**config.mk**
```make
export PLATFORM = asap7
export DESIGN_NAME = aer_input_rr
export DESIGN_NICKNAME = d
export VERILOG_FILES = /design/src/rtl/aer_input_rr.sv
export SDC_FILE = /design/constraint.sdc
export NUM_CORES = 1
export LEC_CHECK = 0
export BUFFER_PORTS_ARGS = -buffer_cell BUFx2_ASAP7_75t_R
export CORE_MARGIN = 1
export CORE_UTILIZATION = 30
export CORNER = TC
export DETAILED_ROUTE_END_ITERATION = 6
export GPL_TIMING_DRIVEN = 0
export PLACE_DENSITY_LB_ADDON = 0.12
export SETUP_SLACK_MARGIN = 20.0
export SYNTH_ARGS = -nofsm -noshare
export SYNTH_HDL_FRONTEND = slang
export SYNTH_SLANG_ARGS = --single-unit
```
**constraint.sdc**
```tcl
# times in ps, capacitances in fF
create_clock -name clk -period 625 [get_ports clk]
set_clock_uncertainty 20 [all_clocks]
set_input_delay 31.25 -clock clk [delete_from_list [all_inputs] [get_ports clk]]
set_output_delay 31.25 -clock clk [all_outputs]
set_load 0.5 [all_outputs]
```
**src/rtl/aer_input_rr.sv**
```systemverilog
`default_nettype none
// ============================================================================
//  Module   : aer_input_rr
//  Brief    : AER transmitter front-end. Latches Up/Down spikes per channel,
//             arbitrates round-robin and sends {ch, down} over 4-phase req/ack.
//  Revision : 1.0  initial release
// ============================================================================
module aer_input_rr #(
    parameter  int NUM_CH      = 4,
    parameter  int SYNC_STAGES = 2,
    parameter  int ACK_TIMEOUT = 255,
    localparam int ADDR_W      = (2 * NUM_CH > 2) ? $clog2(2 * NUM_CH) : 1
) (
    input  logic                  clk,
    input  logic                  reset,
    input  logic [NUM_CH-1:0]     ch_up,
    input  logic [NUM_CH-1:0]     ch_down,
    input  logic                  ack,
    output logic                  req,
    output logic [ADDR_W-1:0]     addr,
    output logic [2*NUM_CH-1:0]   pending,
    output logic                  overflow,
    output logic                  timeout,
    output logic                  busy
);

    localparam int c_NUM_SRC = 2 * NUM_CH;
    localparam int c_CNT_W   = (ACK_TIMEOUT > 0) ? $clog2(ACK_TIMEOUT + 1) : 1;

    typedef enum logic [1:0] {
        S_IDLE    = 2'd0,
        S_REQ     = 2'd1,
        S_ACK_LOW = 2'd2
    } state_t;

    state_t                 r_state;
    logic                   r_req;
    logic                   r_busy;
    logic                   r_overflow;
    logic                   r_timeout;
    logic [ADDR_W-1:0]      r_addr;
    logic [ADDR_W-1:0]      r_ptr;
    logic [c_NUM_SRC-1:0]   r_pending;
    logic [c_CNT_W-1:0]     r_cnt;
    logic [SYNC_STAGES-1:0] r_ack_sync;

    logic [c_NUM_SRC-1:0]   w_spike;
    logic [c_NUM_SRC-1:0]   w_clr;
    logic [c_NUM_SRC-1:0]   w_pend_nxt;
    logic [ADDR_W-1:0]      w_grant;
    logic [ADDR_W-1:0]      w_ptr_nxt;
    logic [c_CNT_W-1:0]     w_cnt_inc;
    logic                   w_any;
    logic                   w_ack_s;
    logic                   w_do_grant;
    logic                   w_drop;
    logic                   w_to_hit;

    // Source i = 2*ch + down: even indices are Up, odd are Down.
    for (genvar c = 0; c < NUM_CH; c++) begin : g_src
        assign w_spike[2*c]     = ch_up[c];
        assign w_spike[2*c + 1] = ch_down[c];
    end

    assign w_ack_s = r_ack_sync[SYNC_STAGES-1];

    // First pending source at or after the pointer, wrapping around.
    always_comb begin
        int idx;
        w_any   = 1'b0;
        w_grant = '0;
        idx     = 0;
        for (int i = 0; i < c_NUM_SRC; i++) begin
            idx = int'(r_ptr) + i;
            if (idx >= c_NUM_SRC) begin
                idx = idx - c_NUM_SRC;
            end
            if (!w_any && r_pending[idx]) begin
                w_any   = 1'b1;
                w_grant = ADDR_W'(idx);
            end
        end
    end

    assign w_do_grant = (r_state == S_IDLE) && w_any && !w_ack_s;
    assign w_clr      = w_do_grant ? (c_NUM_SRC'(1) << w_grant) : '0;
    // A spike on the source being granted re-queues it without counting as a drop.
    assign w_pend_nxt = (r_pending & ~w_clr) | w_spike;
    assign w_drop     = |(w_spike & r_pending & ~w_clr);
    assign w_ptr_nxt  = (w_grant == ADDR_W'(c_NUM_SRC - 1)) ? '0 : w_grant + 1'b1;

    assign w_cnt_inc  = r_cnt + 1'b1;
    assign w_to_hit   = (ACK_TIMEOUT != 0) && (w_cnt_inc == c_CNT_W'(ACK_TIMEOUT));

    always_ff @(posedge clk or negedge reset) begin
        if (!reset) begin
            r_state    <= S_IDLE;
            r_req      <= 1'b0;
            r_busy     <= 1'b0;
            r_overflow <= 1'b0;
            r_timeout  <= 1'b0;
            r_addr     <= '0;
            r_ptr      <= '0;
            r_pending  <= '0;
            r_cnt      <= '0;
            r_ack_sync <= '0;
        end else begin
            r_ack_sync <= {r_ack_sync[SYNC_STAGES-2:0], ack};
            r_pending  <= w_pend_nxt;
            r_overflow <= w_drop;
            r_timeout  <= 1'b0;

            case (r_state)
                S_IDLE: begin
                    if (w_do_grant) begin
                        r_addr  <= w_grant;
                        r_ptr   <= w_ptr_nxt;
                        r_req   <= 1'b1;
                        r_busy  <= 1'b1;
                        r_cnt   <= '0;
                        r_state <= S_REQ;
                    end
                end
                S_REQ: begin
                    if (w_ack_s) begin
                        r_req   <= 1'b0;
                        r_cnt   <= '0;
                        r_state <= S_ACK_LOW;
                    end else if (w_to_hit) begin
                        r_req     <= 1'b0;
                        r_busy    <= 1'b0;
                        r_timeout <= 1'b1;
                        r_state   <= S_IDLE;
                    end else if (ACK_TIMEOUT != 0) begin
                        r_cnt <= w_cnt_inc;
                    end
                end
                S_ACK_LOW: begin
                    if (!w_ack_s) begin
                        r_busy  <= 1'b0;
                        r_state <= S_IDLE;
                    end else if (w_to_hit) begin
                        r_busy    <= 1'b0;
                        r_timeout <= 1'b1;
                        r_state   <= S_IDLE;
                    end else if (ACK_TIMEOUT != 0) begin
                        r_cnt <= w_cnt_inc;
                    end
                end
                default: begin
                    r_req   <= 1'b0;
                    r_busy  <= 1'b0;
                    r_state <= S_IDLE;
                end
            endcase
        end
    end

    assign req      = r_req;
    assign addr     = r_addr;
    assign pending  = r_pending;
    assign overflow = r_overflow;
    assign timeout  = r_timeout;
    assign busy     = r_busy;

endmodule
`default_nettype wire
```
==> results.md, run 1 <==
- Hpwl dp: 703 um
- Sequential-to-total area share from yosys stat: 29.6%
- Yosys warning count: 1
- Dpl cell area: 43.9 um^2
- Clock insertion delay at the later pin of the skew report: 54 ps
- Proportion of layout cells with a drive suffix above 1: 40.6%
- GPL Wtd Cong: 0.528
- DRC: 0
- WL M3: 422 um
- First-pass GRT wire length: 1.45 mm
- TritonCTS buffer count: 5
- Commonest non-fill, non-tap cell in the layout: BUFx2
- Critical path startpoint category: flop
- Static leakage: 33.8 nW
- Hold buffers post-CTS: 21
- Pin count of the biggest net entering global routing: 31
- Setup CP Type: reg2reg
- Worst setup EP type: flop
- DRT Wirelength: 910 um
- Fin crit share: 80.3%
- PortBufs: 25
- Overall Power: 0.524 mW
- Tmin final: 502 ps
- DRT Pass-1 Iters: 4
- Clk buf depth: 2
- Synth cell types: 36
- Final slew viol count: 0
- Number of core rows: 41
- Tot GR Track Use: 6.33%
- Worst-path clk slew: 20 ps
- Fmax: 1.99 GHz
- # placed instances: 442
- Post_cts resized: 0
- Status: completed
- Die Y: 13.3 um
- Slew @ Worst Pin: 141 ps
- Iter 0 DRT Violations: 66
- Most used cell, CP: OR3x1
- Delay-heaviest family, CP: simple AND/OR/NAND/NOR gates
- DRT M2 WL: 416 um
- Post-Syn Area: 38.4 um^2
- Most frequent cells in the layout: 54 x BUFx2, 30 x INVx1, 30 x AO21x1, 30 x DFFASRHQNx1, 30 x TIEHIx1
- Worst path cell trace: BUFx2 -> OA211x2 -> OR3x1 -> AOI22x1 -> NAND2x2 -> OR5x1 -> AND2x4 -> OR3x1 -> AO32x1 -> OR4x1
- Die width: 13.3 um
- Final setup fails: 0
- WHS: 7.18 ps
- WP data arrival: 530 ps
- Die ar.: 177 um^2
- Starting Density: 30.8%
- Bufs and invs on worst path: 1
- Layout Nets: 399
- Post-route ant nets: 0
- Clk sinks: 30
- Hold Path Class: in2async
- Crit-path max FO: 10
- Setup repair bufs after CTS: 0
- Number of global-route vias before repair: 2904
- I/O Pins: 26
- Clk root buf: BUFx4
- Post-layout instance area: 46.1 um^2
- Relative slew slack: 56.0%
- Synth Instances: 306
- Core ar.: 125 um^2
- Slowest stage delay, CP: 86 ps
- CTS tree: done
- Max H-tree Level: 2
- Inserted Diodes: 0
- Area Overhead vs Synth: 20.0%
- Unrepaired setup endpoints after global routing: no
- Routed wl M4: 48 um
- Peak VDD IR: 4.36 mV
- MaxCap Viol Count: 0
- PD cells: 11300 nW/um^2
- Global route overflow: 0
- Final Hold Vio Count: 0
- Avg Cell Area, Syn: 0.126 um^2
- Non-Filler Instances: 469
- Required @ worst endpoint: 653 ps
- Total negative slack: 0 ps
- Synth Register Bits: 30
- Slowest-stage cell, CP: DFFASRHQNx1
- Vias: 3210
- DR WL/cell: 1.94 um
- Avg Vias per Cell: 6.84
[cells by family (layout without fill, tap and decap cells)]
kind of cell	count (synthesis)	in the layout	synth area share, %
xor+xnor	12	12	5.01
compound gates	109	109	31.5
buf+inv	44	96	6.75
flops	30	30	29.6
simple gates	110	110	27.1
other cells	1	30	0.114
[Yosys cell counts]
cell type	instances	area share, %
AND2x2	20	4.6
AND2x4	1	0.38
AND3x1	7	1.6
AO21x1	30	6.8
AO221x1	4	1.5
AO222x2	1	0.46
AO22x1	1	0.34
AO32x1	4	1.2
AOI21x1	5	1.5
AOI221x1	1	0.53
AOI22x1	6	2.3
BUFx12f	1	0.68
BUFx2	8	1.5
BUFx3	2	0.46
BUFx6f	1	0.38
DFFASRHQNx1	30	30
INVx1	30	3.4
INVx2	2	0.30
NAND2x1	25	5.7
NAND2x2	2	0.76
NAND3x1	2	0.83
NOR2x1	7	1.6
NOR3x1	2	0.83
OA211x2	27	8.2
OA21x2	19	5.0
OA22x2	2	0.76
OAI21x1	8	2.4
OAI22x1	1	0.38
OR2x2	6	1.4
OR2x6	1	0.46
OR3x1	24	5.5
OR4x1	10	2.7
OR5x1	3	0.91
TIEHIx1	1	0.11
XNOR2x2	10	4.2
XOR2x2	2	0.83
[path summary, 6_finish.rpt]
kind / to / start / cells past startpoint / slack, ps
worst max-delay path: overflow / r_ptr[0] / 10 / 123
worst min-delay path: r_cnt[2] / reset / 3 / 7
worst max register to register: overflow / r_ptr[0] / 10 / 123
worst min register to register: r_ack_sync[1] / r_ack_sync[0] / 1 / 28
max in group asynchronous: pending[5] / reset / 3 / 543
min in group clk: r_ack_sync[0] / ack / 4 / 8
[state kept, by name, summed over array words and instances (netlist names)]
name	cells
timeout	1
busy	1
addr	3
req	1
r_state	2
r_cnt	8
r_ptr	3
r_ack_sync	2
overflow	1
pending	8
[power breakdown]
group          internal [mW]  switching (mW)  total [mW]  leakage [nW]
clock                 0.0198          0.0186      0.0384         0.836
combinational          0.188           0.210       0.398          27.7
sequential            0.0714          0.0157      0.0871          5.31
[final cells by class]
cell class                      count  area, um^2
Buffer                             12        1.17
Clock buffer                        6       0.685
Fill cell                         680        78.8
Inverter                           32        1.43
Multi-Input combinational cell    231        24.4
Sequential cell                    30        11.4
Tap cell                           82        2.39
Tie cell                           30        1.31
Timing Repair Buffer               46        3.35
[per-stage QoR]
step                      setup WS, ps  utilization (%)
after detailed placement           129             35.2
after global routing               109             36.9
final                              123             36.9
after global placement             128             35.2
after CTS                          124             36.9
after floorplan                    168                -
[tightest hold or removal path, stage by stage]
cell and delay [ps]:
BUFx2 13, BUFx2 16, BUFx2 61
[metal layers]
metal / vias to the layer above / track usage, % / share of wire (%)
M1: 1235 / - / -
M3: 131 / 12.2 / 46
M2: 1819 / 15.5 / 46
M5: 0 / 1.88 / 2.6
M4: 25 / 1.43 / 5.3
M7: - / 0 / 0
M6: 0 / 0 / 0
Note: power is estimated with default switching activity, not from simulation.
==> inputs of run 2 (changes only) <==
- clock period: 625 -> 510 ps (I/O delays scaled with it)
==> run 2 against run 1 <==
Compared with the run above:
- design area rose by 3.3%
- via count up 0.93%
- sequential power rose by 21%
- total power rose by 32%
- utilization up 1.2 points
- non-clock buffer count grew 13
- largest cell class unchanged
- first-iteration DRC count increased by 30%
- sequential share of layout area shrank 0.80 points
- register-to-register slack got worse by 96 ps
- clock-buffer cell count did not move
==> results.md, run 2 (synthesized netlist as in run 1, its figures left out) <==
- Critical path startpoint category: flop
- Most frequent cells in the layout: 53 x BUFx2, 30 x INVx1, 30 x AO21x1, 30 x DFFASRHQNx1, 30 x TIEHIx1
- Iter 0 DRT Violations: 86 (+30%)
- Final core utilization: 38.2% (+1.2 points)
- Pin count of the biggest net entering global routing: 31 (unchanged)
- First-pass GRT wire length: 1.45 mm (unchanged)
- Combinational power share: 78.1% (+2.1 points)
- Worst slack at placement: 13.9 ps (-115 ps)
- Non-Filler Instances: 482 (+2.8%)
- Avg Vias per Cell: 6.72 (-1.8%)
- Post-layout instance area: 47.7 um^2 (+3.3%)
- Required @ worst endpoint: 538 ps (-115 ps)
- Starting Density: 30.8% (unchanged)
- Commonest non-fill, non-tap cell in the layout: BUFx2
- Routed wl M4: 51 um (+6.3%)
- DRT Wirelength: 922 um (+1.3%)
- Total negative slack: 0 ps (unchanged)
- DR WL/cell: 1.91 um (-1.4%)
- Setup crit start: r_ptr[0]
- GPL Wtd Cong: 0.528 (unchanged)
- Vias: 3240 (+0.93%)
- Area Overhead vs Synth: 24.0%
- Fin crit share: 94.7% (+14 points)
- Overall Power: 0.692 mW (+32%)
- WP data arrival: 511 ps (-19 ps)
- DRT Pass-1 Iters: 3 (-1)
- Dpl cell area: 43.9 um^2 (unchanged)
- Clk root buf: BUFx4
- Number of global-route vias before repair: 2904 (unchanged)
- Number of core rows: 41 (unchanged)
- Status: completed
- Final Hold Vio Count: 0 (unchanged)
- Sw frac: 45.0% (-1.7 points)
- # placed instances: 442 (unchanged)
- Proportion of layout cells with a drive suffix above 1: 44.0% (+3.4 points)
- Hold Path Class: in2async
- Fmax: 2.07 GHz (+4.0%)
- TritonCTS buffer count: 5 (unchanged)
- Relative slew slack: 56.4% (+0.36 points)
- P_sw: 0.311 mW (+27%)
- Post-route ant nets: 0 (unchanged)
- Unrepaired setup endpoints after global routing: no
- Inserted Diodes: 0 (unchanged)
- Crit-path max FO: 10 (unchanged)
- Power share of the clock group: 6.8% (-0.5 points)
- MaxCap Viol Count: 0 (unchanged)
- Clock insertion delay at the later pin of the skew report: 54 ps (about the same)
- Clk buf depth: 2 (unchanged)
- CTS tree: done
- Worst-path clk slew: 20 ps (about the same)
- Pint: 0.381 mW (+36%)
- Layout Nets: 412 (+3.3%)
- Slew @ Worst Pin: 140 ps (-1.15 ps)
- Tmin final: 483 ps (-19.2 ps)
- Sequential share of power: 15.1% (-1.5 points)
- Die ar.: 177 um^2 (unchanged)
- Final slew viol count: 0 (unchanged)
- Reg2reg start: r_ptr[0]
- WL M3: 430 um (+1.9%)
- Worst setup EP type: flop
- Core ar.: 125 um^2 (unchanged)
- Die Y: 13.3 um (unchanged)
- Static leakage: 36.2 nW (+6.9%)
- PortBufs: 25 (unchanged)
- Setup CP Type: reg2reg
- Hpwl dp: 703 um (unchanged)
- Max H-tree Level: 2 (unchanged)
- Final setup margin: 27.2 ps (-95.8 ps)
- Die width: 13.3 um (unchanged)
- I/O Pins: 26 (unchanged)
- WHS: 1.27 ps (-5.91 ps)
- Tot GR Track Use: 6.33% (about the same)
- DRC: 0 (unchanged)
- DRT M2 WL: 416 um (unchanged)
- Clk sinks: 30 (unchanged)
- Peak VDD IR: 5.12 mV (+17%)
- PD cells: 14500 nW/um^2 (+28%)
- Global route overflow: 0 (unchanged)
- Final setup fails: 0 (unchanged)
-- run 2: cell count changes in the layout (fill, tap and decap cells not counted), moves of 2 or more --
cell | before | now
BUFx3 | 2 | 13
NAND2x1 | 25 | 23
OR3x2 | 0 | 2
OR3x1 | 24 | 22
NAND2x2 | 2 | 4
BUFx6f | 1 | 4
-- run 2: routing by layer --
layer / share of wire [%] / GRT usage [%] / vias up
M1: - / - / 1261
M2: 45 / 15.4 / 1816
M3: 47 / 12.2 / 138
M4: 5.5 / 1.43 / 25
M5: 2.6 / 1.88 / 0
M6: 0 / 0 / 0
M7: 0 / 0 / -
-- run 2: what timing repair did --
action	CTS	global route
setup buffers	1	12
pin swaps	0	8
endpoints found under the hold margin	39	0
endpoints found under the setup margin	3	3
hold buffers	21	0
resized for setup	0	9
-- run 2: critical path, cell delays in order (launching register included) --
cell and delay, ps:
DFFASRHQNx1 60, BUFx6f 24, INVx2 9, BUFx3 26
OA211x2 48, OR3x2 46, AOI22x1 30, NAND2x2 17
OR5x1 61, AND2x4 32, OR3x1 30, AO32x1 29
OR4x1 38
-- run 2: layout make-up --
type                       instances  area (um^2)
tap                               82         2.39
multi-input combinational        231         24.7
fill                             694         77.2
timing repair buffer              59         4.61
clock buffer                       6        0.685
sequential                        30         11.4
tie                               30         1.31
buffer                            12         1.24
inverter                          32         1.43
-- run 2: worst paths after layout --
kind	cells past startpoint	end	slack, ps
setup / recovery	12	overflow	27
hold / removal	3	r_cnt[2]	1
setup reg to reg	12	overflow	27
hold reg to reg	1	r_ack_sync[1]	28
max in group asynchronous	3	pending[5]	434
min in group clk	4	r_ack_sync[0]	2
-- run 2: power by group through the flow --
| stage | clock (mW) | sequential, mW | combinational, mW |
|---|---|---|---|
| after floorplan | 0 | 0.106 | 0.422 |
| after global placement | 0 | 0.108 | 0.486 |
| after detailed placement | 0 | 0.109 | 0.485 |
| after CTS | 0.0484 | 0.105 | 0.494 |
| after global routing | 0.0505 | 0.106 | 0.565 |
| final | 0.0470 | 0.105 | 0.540 |
==> inputs of run 3 (changes only) <==
- CELL_PAD_IN_SITES_DETAIL_PLACEMENT: not set -> 1
- CELL_PAD_IN_SITES_GLOBAL_PLACEMENT: not set -> 1
==> run 3 against run 2 <==
Compared with the run above:
- the run now ends with hold timing unresolved
- total power grew 1.1%
- sequential power is essentially flat
- non-clock buffer count grew 1
- critical path depth is the same
- worst setup slack gained 5.5 ps
- global-route usage grew 0.45 points
- combinational power shrank 0.9%
- die area is the same
- design area grew 0.83%
- maximum frequency grew 1.2%
- final cell count grew 0.62%
- hold slack lost 3.7 ps
==> results.md, run 3 (synthesized netlist as in run 1, its figures left out) <==
- GPL Wtd Cong: 0.513 (-2.8%)
- # placed instances: 442 (unchanged)
- Final-layout fill cell count: 819 (+18%)
- DRT Wirelength: 967 um (+4.9%)
- Unrepaired setup endpoints after global routing: no
- CTS tree: done
- Final Hold Vio Count: 6 (+6)
- Post-layout instance area: 48.1 um^2 (+0.83%)
- Die ar.: 177 um^2 (unchanged)
- Vias: 3238 (-0.062%)
- Dpl cell area: 43.9 um^2 (unchanged)
- TritonCTS buffer count: 5 (unchanged)
- Status: finished, violations left
- Slowest-stage cell, CP: OR5x1
- Total negative slack: 0 ps (unchanged)
- Global route overflow: 0 (unchanged)
- DRT M2 WL: 442 um (+6.3%)
- FF+latch area: 11.4 um^2 (unchanged)
- Pin count of the biggest net entering global routing: 31 (unchanged)
- Clk buf depth: 2 (unchanged)
- Final setup margin: 32.7 ps (+5.52 ps)
- Clk sinks: 30 (unchanged)
- Failing checks: hold timing
- Tot GR Track Use: 6.78% (+0.45 points)
- Hold Path Class: in2async
- Bufs and invs on worst path: 2 (-1)
- Peak VDD IR: 4.00 mV (-22%)
- Die Y: 13.3 um (unchanged)
- WHS: -2.43 ps (-3.70 ps)
- Area Overhead vs Synth: 25.1%
- Critical path startpoint category: flop
- Multi-input logic area: 24.6 um^2 (-0.24%)
- DRT Pass-1 Iters: 4 (+1)
- DRC: 0 (unchanged)
- Core ar.: 125 um^2 (unchanged)
- Avg Vias per Cell: 6.68 (-0.68%)
- Slew @ Worst Pin: 140 ps (+0.709 ps)
- Post-route ant nets: 0 (unchanged)
- Stages on the worst setup path: 12 (unchanged)
- WP data arrival: 508 ps (-4 ps)
- Fin crit share: 93.6% (-1.1 points)
- Inserted Diodes: 0 (unchanged)
- PortBufs: 25 (unchanged)
- Most frequent cells in the layout: 54 x BUFx2, 30 x INVx1, 30 x AO21x1, 30 x DFFASRHQNx1, 30 x TIEHIx1
- Worst setup EP type: flop
- Non-Filler Instances: 485 (+0.62%)
- DR top layer: M5
- Setup CP Type: reg2reg
- Clk root buf: BUFx4
- Worst path cell trace: BUFx6f -> NAND2x1 -> OA211x2 -> BUFx2 -> OR3x1 -> AOI22x1 -> NAND2x2 -> OR5x1 -> AND2x4 -> OR3x1 -> AO32x1 -> OR4x1
- Hpwl dp: 745 um (+6.0%)
- Final slew viol count: 0 (unchanged)
- PD cells: 14500 nW/um^2 (+0.26%)
- Die width: 13.3 um (unchanged)
- Delay-heaviest family, CP: simple AND/OR/NAND/NOR gates
- Slowest stage delay, CP: 62 ps (+2 ps)
- Number of global-route vias before repair: 3029 (+4.3%)
- Routed wl M4: 50 um (-2.0%)
- Worst Reg-to-Reg Cells: 12 (unchanged)
- Max H-tree Level: 2 (unchanged)
- I/O Pins: 26 (unchanged)
- Crit-path max FO: 9 (-1)
- Static leakage: 36.9 nW (+2.1%)
- First-pass GRT wire length: 1.55 mm (+6.7%)
- Commonest non-fill, non-tap cell in the layout: BUFx2
- Final setup fails: 0 (unchanged)
- Number of core rows: 41 (unchanged)
- Fmax: 2.10 GHz (+1.2%)
- Worst-path clk slew: 22 ps (+2 ps)
- Proportion of layout cells with a drive suffix above 1: 44.2% (+0.17 points)
- Starting Density: 30.8% (unchanged)
- Iter 0 DRT Violations: 108 (+26%)
- Most used cell, CP: OR3x1
- MaxCap Viol Count: 0 (unchanged)
- Tmin final: 477 ps (-5.52 ps)
- Required @ worst endpoint: 540 ps (+2 ps)
- WL M3: 454 um (+5.6%)
- Clock insertion delay at the later pin of the skew report: 56 ps (about the same)
- Worst slack at placement: 13.4 ps (-0.515 ps)
- DR WL/cell: 1.99 um (+4.2%)
- Relative slew slack: 56.1% (-0.22 points)
- Layout Nets: 413 (+0.24%)
-- run 3: through the flow --
stage	total power [mW]	util (%)
after floorplan	0.527	-
after global placement	0.596	35.2
after global routing	0.732	38.5
after detailed placement	0.596	35.2
after CTS	0.665	37.4
final	0.699	38.5
-- run 3: report_power, final --
part	internal [mW]	leakage [nW]	switching, mW
Clock	0.0333	1.24	0.0272
Combinational	0.264	30.4	0.271
Sequential	0.0874	5.31	0.0169
-- run 3: final cells by class --
cell class / count / share of cell area (%)
multi-input combinational: 231 / 51.2
sequential: 30 / 23.7
timing repair buffer: 60 / 9.82
tap: 82 / 4.97
inverter: 32 / 2.97
tie: 30 / 2.73
buffer: 12 / 2.67
clock buffer: 7 / 1.85
clock inverter: 1 / 0.182
-- run 3: tightest hold or removal path, stage by stage --
cell   delay (ps)
BUFx2          13
BUFx2          16
BUFx2          59
-- run 3: final timing paths --
check / end / slack, ps / start
max in group asynchronous: pending[2] / 437 / reset
min reg2reg: r_ack_sync[1] / 27 / r_ack_sync[0]
max: overflow / 33 / r_ptr[1]
max reg2reg: overflow / 33 / r_ptr[1]
min in group clk: pending[4] / 2 / ch_up[2]
min: busy / -2 / reset
-- run 3: what timing repair did --
item | CTS | global route
hold buffers | 23 | 0
hold endpoints to repair | 39 | 0
gates cloned | 0 | 0
resized for setup | 1 | 9
setup endpoints to repair | 3 | 3
setup buffers | 1 | 11
pin swaps | 1 | 12
-- run 3: per-layer routing --
layer	vias up	GRT usage, %
M6	0	0
M2	1812	16.8
M1	1265	-
M4	21	1.77
M5	0	1.65
M7	-	0
M3	140	13.0
